`config.mk`:
```
export PLATFORM = ihp-sg13g2
export DESIGN_NAME = reset_seq
export DESIGN_NICKNAME = d
export VERILOG_FILES = /design/src/rtl/reset_seq_pkg.sv /design/src/rtl/reset_seq_sync2.sv /design/src/rtl/reset_seq.sv
export SDC_FILE = /design/constraint.sdc
export NUM_CORES = 1
export LEC_CHECK = 0
export ABC_AREA = 1
export BUFFER_PORTS_ARGS = -buffer_cell sg13g2_buf_4
export CAP_MARGIN = 20
export CORE_UTILIZATION = 60
export CTS_CLUSTER_DIAMETER = 60
export DETAILED_ROUTE_END_ITERATION = 12
export PLACE_DENSITY_LB_ADDON = 0.3
export SYNTH_ARGS = -nofsm -noshare
export SYNTH_HDL_FRONTEND = slang
export SYNTH_HIERARCHICAL = 1
export SYNTH_SLANG_ARGS = --single-unit
```
`constraint.sdc`:
```
create_clock -name clk_x2 -period 2 [get_ports clk_x2]
set_input_delay 0.1 -clock clk_x2 [delete_from_list [all_inputs] [get_ports clk_x2]]
set_output_delay 0.1 -clock clk_x2 [all_outputs]
set_load 0.01 [all_outputs]
```
`src/rtl/reset_seq_pkg.sv`:
```
// Shared encodings for the board reset sequencer: FSM states and reset-cause codes.
package reset_seq_pkg;

   typedef enum logic [1:0] {
      HOLD     = 2'd0,
      RUN      = 2'd1,
      DEB      = 2'd2,
      WAIT_REL = 2'd3
   } state_t;

   localparam logic [1:0] CAUSE_POR = 2'b01;
   localparam logic [1:0] CAUSE_BTN = 2'b10;

endpackage

```
`src/rtl/reset_seq_sync2.sv`:
```
// Two-flop synchronizer; presets to 1 so an idle (released) input reads high out of reset.
module sync2 (
   input  logic clk,
   input  logic n_preset,
   input  logic d,
   output logic q
);

   logic meta;

   always_ff @(posedge clk or negedge n_preset) begin
      if (!n_preset) begin
         meta <= 1'b1;
         q    <= 1'b1;
      end else begin
         meta <= d;
         q    <= meta;
      end
   end

endmodule

```
`src/rtl/reset_seq.sv`:
```
// Board reset sequencer: stretches power-on reset, debounces the reset button on
// press and release, drives n_reset_out from a flop and records what caused the last reset.
module reset_seq
   import reset_seq_pkg::*;
#(
   parameter int HOLD_CYCLES     = 4,
   parameter int DEBOUNCE_CYCLES = 8,
   parameter int CNT_W           = 16
) (
   input  logic       clk_x2,
   input  logic       n_reset_in,
   input  logic       n_btn,
   output logic       n_reset_out,
   output logic       busy,
   output logic [1:0] cause
);

   localparam logic [CNT_W-1:0] HOLD_LAST = CNT_W'(HOLD_CYCLES - 1);
   localparam logic [CNT_W-1:0] DEB_LAST  = CNT_W'(DEBOUNCE_CYCLES - 1);
   localparam logic [CNT_W-1:0] CNT_MAX   = '1;

   state_t           state, state_d;
   logic [CNT_W-1:0] cnt, cnt_d, cnt_inc;
   logic             n_reset_out_d, busy_d;
   logic [1:0]       cause_d;
   logic             btn_s;

   sync2 u_btn_sync (
      .clk      (clk_x2),
      .n_preset (n_reset_in),
      .d        (n_btn),
      .q        (btn_s)
   );

   assign cnt_inc = (cnt == CNT_MAX) ? cnt : cnt + CNT_W'(1);

   always_ff @(posedge clk_x2 or negedge n_reset_in) begin
      if (!n_reset_in) begin
         state       <= HOLD;
         cnt         <= '0;
         n_reset_out <= 1'b0;
         busy        <= 1'b1;
         cause       <= CAUSE_POR;
      end else begin
         state       <= state_d;
         cnt         <= cnt_d;
         n_reset_out <= n_reset_out_d;
         busy        <= busy_d;
         cause       <= cause_d;
      end
   end

   // In DEB and WAIT_REL, cnt holds the number of qualifying samples already seen,
   // so the current sample is the DEBOUNCE_CYCLES-th when cnt reaches DEB_LAST.
   always_comb begin
      state_d       = state;
      cnt_d         = cnt;
      n_reset_out_d = n_reset_out;
      cause_d       = cause;
      case (state)
         HOLD: begin
            if (cnt == HOLD_LAST) begin
               state_d       = RUN;
               cnt_d         = '0;
               n_reset_out_d = 1'b1;
            end else begin
               cnt_d = cnt_inc;
            end
         end
         RUN: begin
            if (!btn_s) begin
               if (DEBOUNCE_CYCLES == 1) begin
                  state_d       = WAIT_REL;
                  cnt_d         = '0;
                  n_reset_out_d = 1'b0;
                  cause_d       = CAUSE_BTN;
               end else begin
                  state_d = DEB;
                  cnt_d   = CNT_W'(1);
               end
            end
         end
         DEB: begin
            if (btn_s) begin
               state_d = RUN;
               cnt_d   = '0;
            end else if (cnt == DEB_LAST) begin
               state_d       = WAIT_REL;
               cnt_d         = '0;
               n_reset_out_d = 1'b0;
               cause_d       = CAUSE_BTN;
            end else begin
               cnt_d = cnt_inc;
            end
         end
         WAIT_REL: begin
            if (!btn_s) begin
               cnt_d = '0;
            end else if (cnt == DEB_LAST) begin
               state_d = HOLD;
               cnt_d   = '0;
            end else begin
               cnt_d = cnt_inc;
            end
         end
      endcase
      busy_d = (state_d != RUN);
   end

endmodule

```
Word-level counts from Yosys, hierarchy flattened
Cells that the tools add are included.
{"block": "totals", "ff_bits": 24}
{"block": "classes", "n_addsub": 1, "eq_ne": 11, "n_mux": 18, "bitwise_logic": 1, "reduce_logical": 4}
{"operator": "$mux 16", "count": 6}
{"operator": "$pmux 16 s4", "count": 1}
{"operator": "$add 16x1->16 const B", "count": 1}
{"operator": "$eq 16x16->1 const B", "count": 1}
{"operator": "$eq 16x2->1 const B", "count": 1}
{"operator": "$eq 16x3->1 const B", "count": 1}
{"operator": "$mux 2", "count": 6}
{"operator": "$ne 2x2->1 const B", "count": 4}
{"operator": "$pmux 2 s4", "count": 1}
{"operator": "$eq 2x2->1 const B", "count": 2}
{"operator": "$reduce_and 4->1", "count": 1}
{"operator": "$mux 1", "count": 3}
{"operator": "$reduce_and 3->1", "count": 1}
{"operator": "$eq 2x1->1 const B", "count": 1}
{"operator": "$logic_not 2->1", "count": 1}
{"operator": "$ne 2x1->1 const B", "count": 1}
{"operator": "$pmux 1 s2", "count": 1}
{"operator": "$reduce_bool 2->1", "count": 1}
{"operator": "$not 1->1", "count": 1}

Depth between registers and ports, before layout
Gate-level depths: netlist of the first run.
{"block": "logic_depth", "depth_word": 5, "ltp_mapped": 11, "ltp_nobuf": 10}

Modules after synthesis
The synthesis of the first run kept the hierarchy.
{"mod": "reset_seq", "n_inst": 1, "cells_each": 170, "area_per_inst_um2": 2327.9}
{"mod": "sync2", "n_inst": 1, "cells_each": 4, "area_per_inst_um2": 112.5}

Least setup slack after synthesis of the first run
OpenSTA, ideal clock, no wires.
{"block": "synth_timing", "path_kind": "register to register", "startpoint": "register cnt[0]", "endpoint": "register cnt[4]", "setup_time_ns": 0.119, "arrival_ns": 1.499, "required_time_ns": 1.881, "setup_slack_ns": 0.382, "stages_incl_launch_ff": 12, "path_buffers": 1, "path_cell_list": "dfrbpq_1 -> nand2_2 -> nor3_2 -> nand4_1 -> nor3_2 -> nand4_1 -> nor3_2 -> nand3_1 -> buf_4 -> nand2_1 -> nand2_1 -> nand2_1"}
{"block": "synth_between", "elab_chain_cells": 5, "word_cells_on_any_way": 10, "classes_between": "add/sub (1); eq/ne (3); mux (6)"}
{"item": "start, declared", "line_no": "reset_seq.sv:23", "source": "logic [CNT_W-1:0] cnt, cnt_d, cnt_inc;"}
{"item": "start signal, assigned", "line_no": "reset_seq.sv:46", "source": "cnt <= cnt_d;"}
{"item": "$add 16x1->16 or $eq 16x16->1 (tied branches)", "line_no": "reset_seq.sv:35", "source": "assign cnt_inc = (cnt == CNT_MAX) ? cnt : cnt + CNT_W'(1);"}
{"item": "$mux 16", "line_no": "reset_seq.sv:35"}
{"item": "$mux 16", "line_no": "reset_seq.sv:87, reset_seq.sv:99"}
{"item": "$mux 16 (on tied branches)", "line_no": "reset_seq.sv:97, reset_seq.sv:84"}
{"item": "$pmux 16 s4 *", "line_no": "reset_seq.sv:60", "source": "case (state)"}
Mark *: on every way between the ends. The rest lies on a longest branch, timed or not.
A chain may end at the register's enable or synchronous reset.

Final worst setup path of the first run
{"block": "layout_timing", "startpoint": "register cnt[0]", "endpoint": "register cnt[6]"}
Same word-level chain as after synthesis.

==> results of run 1 <==
synthesized netlist by cell type, drive strengths merged:
master | count | area (um2)
inv | 22 | 123
nor2 | 7 | 50.8
xnor2 | 11 | 160
nand2 | 71 | 519
and2 | 1 | 9.07
nor4 | 3 | 32.7
a21oi | 5 | 45.4
dfrbpq | 24 | 1180
nand2b | 4 | 36.3
o21ai | 8 | 72.6
nor3 | 6 | 76.2
a21o | 1 | 12.7
buf | 3 | 45.4
nand3 | 3 | 27.2
nand4 | 5 | 54.4
worst max-delay path by stage:
stage	start	end	slack (ps)	cells past startpoint
floorplan	cnt[0]	cnt[4]	380	11
global placement	cnt[0]	cnt[7]	390	11
CTS	cnt[0]	cnt[5]	280	11
detailed placement	cnt[2]	cnt[6]	290	11
finish	cnt[0]	cnt[6]	270	11
global route	cnt[2]	cnt[6]	50	11
cells by family (layout without fill, tap and decap cells):
group,after synthesis,in the layout,synth area share
xor+xnor,11,11,0.0654
buf+inv,25,43,0.0691
simple gates,100,100,0.330
flops,24,24,0.482
compound gates,14,14,0.0535
timing repair:
item / 4_1_cts / 5_1_grt
hold endpoints to repair: 0 / 1
setup buffers: 0 / 0
setup endpoints to repair: 0 / 0
hold buffers: 0 / 1
report_power, final:
part	internal (W)	switching [W]
logic	0.000110	0.000188
registers	0.000758	0.0000377
clock network	0.0000502	0.0000933
per-stage QoR:
step	cell area, um2	total power [W]
after global placement	2550	0.00108
final	2610	0.00124
after global routing	2610	0.00130
after CTS	2590	0.00124
after detailed placement	2550	0.00110
after floorplan	2440	0.00102
worst max-delay path, delay by kind of cell, from the launching register on:
family / cells / cell delay, ps
buffers and inverters: 1 / 160
DFF: 1 / 240
and+or+nand+nor: 10 / 1220
per-layer routing:
layer | global-route usage | vias up | part of all wire
Metal1 | - | 603 | -
Metal5 | 0 | - | 0.0032
Metal3 | 0.0905 | 49 | 0.44
Metal2 | 0.152 | 526 | 0.50
Metal4 | 0.00411 | 2 | 0.058
area by class of cell:
type	instances	area, um2
clock buffers	5	45.4
fillers	186	1220
inverters	22	123
multi-input cells	125	1100
flip-flops and latches	24	1180
repair buffers	16	169
registers in the layout, indices dropped and copies added (netlist names):
name             cells
busy                 1
cause                2
cnt                 16
n_reset_out          1
state                2
u_btn_sync/meta      1
u_btn_sync/q         1
layout by cell type, fill, tap and decap left out, types with 2 or more instances in the layout:
master	n
nor3_1	3
inv_2	2
buf_1	9
buf_2	5
inv_1	20
nand2b_1	4
nor4_1	3
nand2_1	70
xnor2_1	11
nand4_1	5
nand3_1	3
a21oi_1	5
o21ai_1	8
dfrbpq_1	24
nor3_2	3
nor2_1	7
buf_4	6
==> out/qor.yml, run 1 <==
sta:
  hold_slack_ps: 81.7
  final.period_utilization: 0.865
  drv_slew: 0
  rsz0062_at_grt: "no"
  finalHoldViolCount: 0
  worst_slew_pin_slew_ps: 314
  setup_viol: 0
  skew_ps: 6.79
  relSlewSlack: 0.875
  finalWorstSetupSlack_ps: 270
  maxClockFrequency_ghz: 0.578
  fin_crit_ps: 1730
  drv_fanout: 0
  fin_setup_tns_ps: 0
clocking:
  cts_tree: "built"
  clk_latency_ps: 190
  cts_buffers: 5
  post_cts_resized: 0
  cts_root_buf: "buf_2"
  cts.clk_slew.worst_paths_ps: 70
  cts.sinks: 24
  cts_buffer_depth: 2
  htree_num_levels: 2
worst_hold_path:
  min_path_type: "primary input to async pin"
critical_path:
  crit_fanout: 8
  start_kind: "flop"
  critPathSlowestCell: "dfrbpq_1"
  path_cells: "nand2_2 -> nor3_2 -> nand4_1 -> nor3_2 -> nand4_1 -> nor3_2 -> nand3_1 -> buf_1 -> nand2_1 -> nand2_1 -> nand2_1"
  reg2reg_slack_ps: 270
  required_ps: 2080
  critical_path_class: "flop to flop"
  max_stage_delay_ps: 240
  r2r-end: "cnt[6]"
  rr_worst_depth: 11
  cp.arrival_ps: 1810
  endpoint_kind: "flop"
  rr_startpoint: "cnt[0]"
cells_and_area:
  final_nets: 197
  fin_cells: 192
  finish.utilization: 0.681
  drive_above_1_share: 0.0885
  areaGrowthSynthToFinish_pct: 6.91
  diodes: 0
detailed_routing:
  wl_per_cell_um: 19.5
  route.detailed.drc: 0
  metal4_length_um: 216
  metal2Wirelength_mm: 1.87
  routed_wl_mm: 3.74
  via_per_inst: 6.15
  drt-pass1-iter-count: 4
  drt_iter0_markers: 101
  postRouteAntennaNets: 0
  routed-wl-metal3_mm: 1.63
  vias: 1180
floorplan:
  initial_utilization: 0.637
  die_area_um2: 9760
  die_y_um: 98.8
  pin_count: 7
  core_um2: 3830
  n_tap_cell: 0
  die_w_um: 98.8
  row_count: 16
yosys:
  synth_nets: 177
  netlist_area_um2: 2440
  synthCells: 174
  synth-seq-cells: 24
  synth.distinct_cells: 20
  synth.avg_cell_area_um2: 14.0
  yosysSeqAreaShare: 0.482
  yosys_warnings: 4
grt:
  antenna_found_initial: 0
  track_usage: 0.0597
  grt_max_degree: 9
  gr-total-overflow: 0
  grt_pass1_wl_mm: 6.39
  grt_pass1_vias: 1127
placed_design:
  port_buffers: 6
  pre_cts_slack_ps: 286
  hpwl_mm: 2.94
  gp_congestion: 0.469
  place_inst: 186
power_and_ir_drop:
  power.density_nw_per_um2: 474
  peakVddDrop_uv: 4260
  power_leakage_nw: 91.0
flow_run:
  max_cap_viol_count: 0
status:
  outcome: "finished, final reports clean"
Power figures use the tool's default switching activity.
==> inputs of run 2 (changes only) <==
==> constraint.sdc (replaced) <==
create_clock -name clk_x2 -period 2 [get_ports clk_x2]
set_input_delay 0.5 -clock clk_x2 [delete_from_list [all_inputs] [get_ports clk_x2]]
set_output_delay 0.5 -clock clk_x2 [all_outputs]
set_load 0.01 [all_outputs]
==> run 2 against run 1 <==
Cell count shrank 0.52%. Hold slack better by 120 ps. Non-clock buffer count fell by 1. Total power hardly changed. Clock power is essentially flat. Global-route usage unchanged. Maximum frequency decreased by 0.50%. Register-to-register slack hardly changed. First-iteration DRC count grew 12%. Core utilization fell by 0.43 points. Design area shrank 0.63%. Critical path depth unchanged. Highest routed layer is now Metal4.
==> out/qor.yml, run 2 (synthesis results as in run 1) <==
status:
  outcome: "finished, final reports clean"
grt:
  gr-total-overflow: 0  # unchanged
  track_usage: 0.0597  # unchanged
  grt_pass1_vias: 1127  # unchanged
  grt_max_degree: 9  # unchanged
  grt_pass1_wl_mm: 6.39  # unchanged
  antenna_found_initial: 0  # unchanged
placed_design:
  port_buffers: 6  # unchanged
  gp_congestion: 0.469  # unchanged
  postPlaceCellArea_um2: 2550  # unchanged
  hpwl_mm: 2.94  # unchanged
  pre_cts_slack_ps: 286  # unchanged
cells_and_area:
  final_area_um2: 2590  # -0.63%
  layout_commonest_cell: "nand2_1"
  final_nets: 196  # -0.51%
  layout_common_cells: "nand2_1, dfrbpq_1, inv_1, xnor2_1, buf_1"
  diodes: 0  # unchanged
  top_regs: "cnt: 16 flops, cause: 2 flops, state: 2 flops"
  top_register: "cnt"
  areaGrowthSynthToFinish_pct: 6.25
  drive_above_1_share: 0.0890  # +0.000464
  largest_reg_flops: 16  # unchanged
  fill_cells: 187  # +0.54%
critical_path:
  critical_path_class: "flop to flop"
  cp.buffers_inverters: 2  # +1
  crit_fanout: 8  # unchanged
  endpoint_kind: "flop"
  start_kind: "flop"
  required_ps: 2080  # about the same
  cp.arrival_ps: 1820  # about the same
  max_stage_delay_ps: 220  # -20 ps
  critPathSlowestCell: "dfrbpq_1"
  cp_top_family: "simple AND/OR/NAND/NOR gates"
  path_cells: "inv_1 -> nor3_2 -> nand4_1 -> nor3_2 -> nand4_1 -> nor3_2 -> nand3_1 -> buf_1 -> nand2_1 -> nand2_1 -> nand2_1"
floorplan:
  die_w_um: 98.8  # unchanged
  n_tap_cell: 0  # unchanged
  initial_utilization: 0.637  # unchanged
  die_area_um2: 9760  # unchanged
  row_count: 16  # unchanged
  die_y_um: 98.8  # unchanged
  pin_count: 7  # unchanged
  core_um2: 3830  # unchanged
clocking:
  cts_buffers: 5  # unchanged
  cts_root_buf: "buf_2"
  cts.clk_slew.worst_paths_ps: 70  # about the same
  htree_num_levels: 2  # unchanged
  postCtsHoldBufs: 0  # unchanged
  cts.sinks: 24  # unchanged
  cts_buffer_depth: 2  # unchanged
  postCtsSetupBuffers: 0  # unchanged
  cts_tree: "built"
  post_cts_resized: 0  # unchanged
  clk_latency_ps: 190  # about the same
detailed_routing:
  route.detailed.drc: 0  # unchanged
  postRouteAntennaNets: 0  # unchanged
  routed-wl-metal3_mm: 1.66  # +1.3%
  drt_iter0_markers: 113  # +12%
  via_per_inst: 6.11  # -0.58%
  metal2Wirelength_mm: 1.90  # +1.3%
  drt-pass1-iter-count: 4  # unchanged
  metal4_length_um: 186  # -14%
  wl_per_cell_um: 19.6  # +0.63%
  vias: 1167  # -1.1%
  routed_wl_mm: 3.74  # +0.11%
sta:
  worst_slew_pin_slew_ps: 315  # +1.10 ps
  finalWorstSetupSlack_ps: 261  # -8.67 ps
  fin_crit_ps: 1740  # +8.67 ps
  drv_slew: 0  # unchanged
  drv_fanout: 0  # unchanged
  maxClockFrequency_ghz: 0.575  # -0.50%
  setup_viol: 0  # unchanged
  finalHoldViolCount: 0  # unchanged
  hold_slack_ps: 203  # +121 ps
  relSlewSlack: 0.874  # about the same
  final.period_utilization: 0.869  # +0.00433
  rsz0062_at_grt: "no"
  skew_ps: 5.68  # -1.11 ps
  fin_setup_tns_ps: 0  # unchanged
power_and_ir_drop:
  power_w: 0.00124  # about the same
  power.density_nw_per_um2: 477  # +0.64%
  power_leakage_nw: 91.8  # +0.86%
  peakVddDrop_uv: 4260  # about the same
worst_hold_path:
  min_path_type: "flop to flop"
flow_run:
  max_cap_viol_count: 0  # unchanged
-- run 2: power by group --
| part | internal [W] | switching, W | total, W |
|---|---|---|---|
| registers | 0.000758 | 0.0000382 | 0.000796 |
| clock network | 0.0000502 | 0.0000934 | 0.000144 |
| logic | 0.000109 | 0.000188 | 0.000298 |
-- run 2: path summary, 6_finish.rpt --
kind	endpoint	cells past startpoint	start	slack, ps
min in group asynchronous	cnt[6]	1	n_reset_in	480
worst min register to register	u_btn_sync/q	0	u_btn_sync/meta	200
worst min-delay path	u_btn_sync/q	0	u_btn_sync/meta	200
worst max register to register	cnt[6]	11	cnt[2]	260
worst max-delay path	cnt[6]	11	cnt[2]	260
max in group asynchronous	cnt[7]	2	n_reset_in	1230
-- run 2: routing by layer --
layer	part of all wire	track usage	vias to the layer above
Metal5	0	0	-
Metal4	0.050	0.00411	0
Metal3	0.44	0.0905	39
Metal2	0.51	0.152	528
Metal1	-	-	600
-- run 2: area by class of cell --
cell class	count	area, um2	area share
Clock buffer	5	45.4	0.0175
Inverter	22	123	0.0476
Multi-Input combinational cell	125	1100	0.423
Sequential cell	24	1180	0.453
Timing Repair Buffer	15	152	0.0588
-- run 2: through the flow --
stage          instances  utilization
5_1_grt              191        0.677
3_5_place_dp         186        0.665
6_report             191        0.677
3_3_place_gp         186        0.665
4_1_cts              191        0.677
2_1_floorplan        174            -
==> inputs of run 3 (changes only) <==
==> constraint.sdc (replaced) <==
create_clock -name clk_x2 -period 2.2 [get_ports clk_x2]
set_input_delay 0.55 -clock clk_x2 [delete_from_list [all_inputs] [get_ports clk_x2]]
set_output_delay 0.55 -clock clk_x2 [all_outputs]
set_load 0.005 [all_outputs]
==> run 3 against run 2 <==
Hold slack improved by 0.55 ps. Design area rose by 0.84%. Sequential share of layout area fell by 0.38 points. Total power fell by 9.9%. Combinational power fell by 14%. Core utilization rose by 0.57 points. Global-route usage fell by 0.055 points. First-iteration DRC count rose by 12%. Flip-flop and latch count did not move. Critical path type unchanged. Largest power group unchanged.
==> out/qor.yml, run 3 (synthesis results as in run 1) <==
detailed_routing:
  via_per_inst: 5.78  # -5.3%
  wl_per_cell_um: 19.2  # -2.2%
  vias: 1122  # -3.9%
  route.detailed.drc: 0  # unchanged
  postRouteAntennaNets: 0  # unchanged
  drt_iter0_markers: 126  # +12%
  drt-pass1-iter-count: 4  # unchanged
  routed_wl_mm: 3.72  # -0.67%
critical_path:
  start_kind: "flop"
  endpoint_kind: "flop"
  max_stage_delay_ps: 250  # +30 ps
  required_ps: 2290  # +210 ps
  critical_path_class: "flop to flop"
  startpoint: "cnt[1]"
  critPathSlowestCell: "nand4_1"
  path_cells: "nand2_2 -> nor3_2 -> nand4_1 -> nor3_2 -> nand4_1 -> nor3_2 -> nand3_1 -> buf_1 -> nand2_1 -> nand2_1 -> nand2_1"
  cp.arrival_ps: 1990  # +170 ps
  rr_startpoint: "cnt[1]"
  crit_fanout: 8  # unchanged
placed_design:
  place_inst: 184  # -1.1%
  port_buffers: 6  # unchanged
  postPlaceCellArea_um2: 2530  # -0.57%
  hpwl_mm: 2.69  # -8.3%
  gp_congestion: 0.455  # -2.8%
cells_and_area:
  areaGrowthSynthToFinish_pct: 7.14
  layout_common_cells: "nand2_1, dfrbpq_1, inv_1, buf_1, xnor2_1"
  final_area_um2: 2610  # +0.84%
  top_regs: "cnt: 16 flops, cause: 2 flops, state: 2 flops"
  diodes: 0  # unchanged
  fill_cells: 186  # -0.53%
  finish.utilization: 0.682  # +0.00568
  fin_cells: 194  # +1.6%
  layout_commonest_cell: "nand2_1"
  final_nets: 199  # +1.5%
  largest_reg_flops: 16  # unchanged
  drive_above_1_share: 0.0876  # -0.00138
  top_register: "cnt"
floorplan:
  initial_utilization: 0.637  # unchanged
  n_tap_cell: 0  # unchanged
  row_count: 16  # unchanged
  core_um2: 3830  # unchanged
  die_w_um: 98.8  # unchanged
  die_area_um2: 9760  # unchanged
  die_y_um: 98.8  # unchanged
  pin_count: 7  # unchanged
sta:
  maxClockFrequency_ghz: 0.526  # -8.5%
  hold_slack_ps: 204  # +0.549 ps
  fin_crit_ps: 1900  # +162 ps
  skew_ps: 9.16  # +3.49 ps
  rsz0062_at_grt: "no"
  worst_slew_pin_slew_ps: 266  # -49.1 ps
  final.period_utilization: 0.864  # -0.00541
  fin_setup_tns_ps: 0  # unchanged
  setup_viol: 0  # unchanged
  drv_slew: 0  # unchanged
  finalHoldViolCount: 0  # unchanged
  relSlewSlack: 0.894  # +0.0196
  drv_fanout: 0  # unchanged
grt:
  grt.metal2_usage: 0.156  # +0.00308
  grt_max_degree: 9  # unchanged
  track_usage: 0.0592  # -0.000553
  busiest_layer: "Metal2"
  grt_use_metal3: 0.0893  # -0.00116
  gr-total-overflow: 0  # unchanged
  use_metal4: 0  # -0.00411
  grt_pass1_wl_mm: 6.29  # -1.6%
  grt_pass1_vias: 1124  # -0.27%
  antenna_found_initial: 0  # unchanged
flow_run:
  max_cap_viol_count: 0  # unchanged
clocking:
  cts_root_buf: "buf_2"
  clk_latency_ps: 200  # about the same
  htree_num_levels: 2  # unchanged
  cts.sinks: 24  # unchanged
  postCtsHoldBufs: 0  # unchanged
  cts_buffer_depth: 2  # unchanged
  cts_buffers: 5  # unchanged
  cts.clk_slew.worst_paths_ps: 70  # about the same
  post_cts_resized: 0  # unchanged
  cts_tree: "built"
worst_hold_path:
  min_path_type: "flop to flop"
  hp-start: "u_btn_sync/meta"
power_and_ir_drop:
  power.density_nw_per_um2: 426  # -11%
  peakVddDrop_uv: 4420  # +3.7%
  power_leakage_nw: 88.5  # -3.5%
status:
  outcome: "finished, final reports clean"
[run 3: routing by layer]
metal / share of wire / wire [um]
Metal4: 0.028 / 104
Metal5: 0 / 0
Metal2: 0.55 / 2050
Metal3: 0.42 / 1560
[run 3: path summary, 6_finish.rpt]
kind,slack [ps],cells after the start,end
max,300,11,cnt[4]
min,200,0,u_btn_sync/q
max reg2reg,300,11,cnt[4]
min reg2reg,200,0,u_btn_sync/q
max in group asynchronous,1180,3,cnt[14]
min in group asynchronous,540,1,cnt[0]
[run 3: what timing repair did]
action | 4_1_cts | 5_1_grt
setup buffers | 0 | 5
endpoints found under the setup margin | 0 | 8
endpoints found under the hold margin | 0 | 0
[run 3: cell type report]
| cell class | instances | area [um2] | area share |
|---|---|---|---|
| clock buffer | 5 | 45.4 | 0.0173 |
| inverter | 22 | 123 | 0.0472 |
| multi-input combinational | 125 | 1100 | 0.419 |
| sequential | 24 | 1180 | 0.450 |
| timing repair buffer | 18 | 174 | 0.0666 |
[run 3: worst max-delay path: cells and delay by family, from the launching register on]
| kind | cells | cell delay (ps) |
|---|---|---|
| buf+inv | 1 | 180 |
| simple gates | 10 | 1380 |
| flops | 1 | 240 |
[run 3: power by group]
group	switching, W	internal, W
clock	0.0000906	0.0000457
sequential	0.0000344	0.000688
combinational	0.000156	0.0000990
[run 3: per-stage QoR]
| stage | setup slack, ps | total power (W) |
|---|---|---|
| 6_report | 299 | 0.00111 |
| 5_1_grt | 88.4 | 0.00117 |
| 4_1_cts | 124 | 0.00112 |
| 3_5_place_dp | 170 | 0.000991 |
| 3_3_place_gp | 335 | 0.000978 |
| 2_1_floorplan | 582 | 0.000919 |
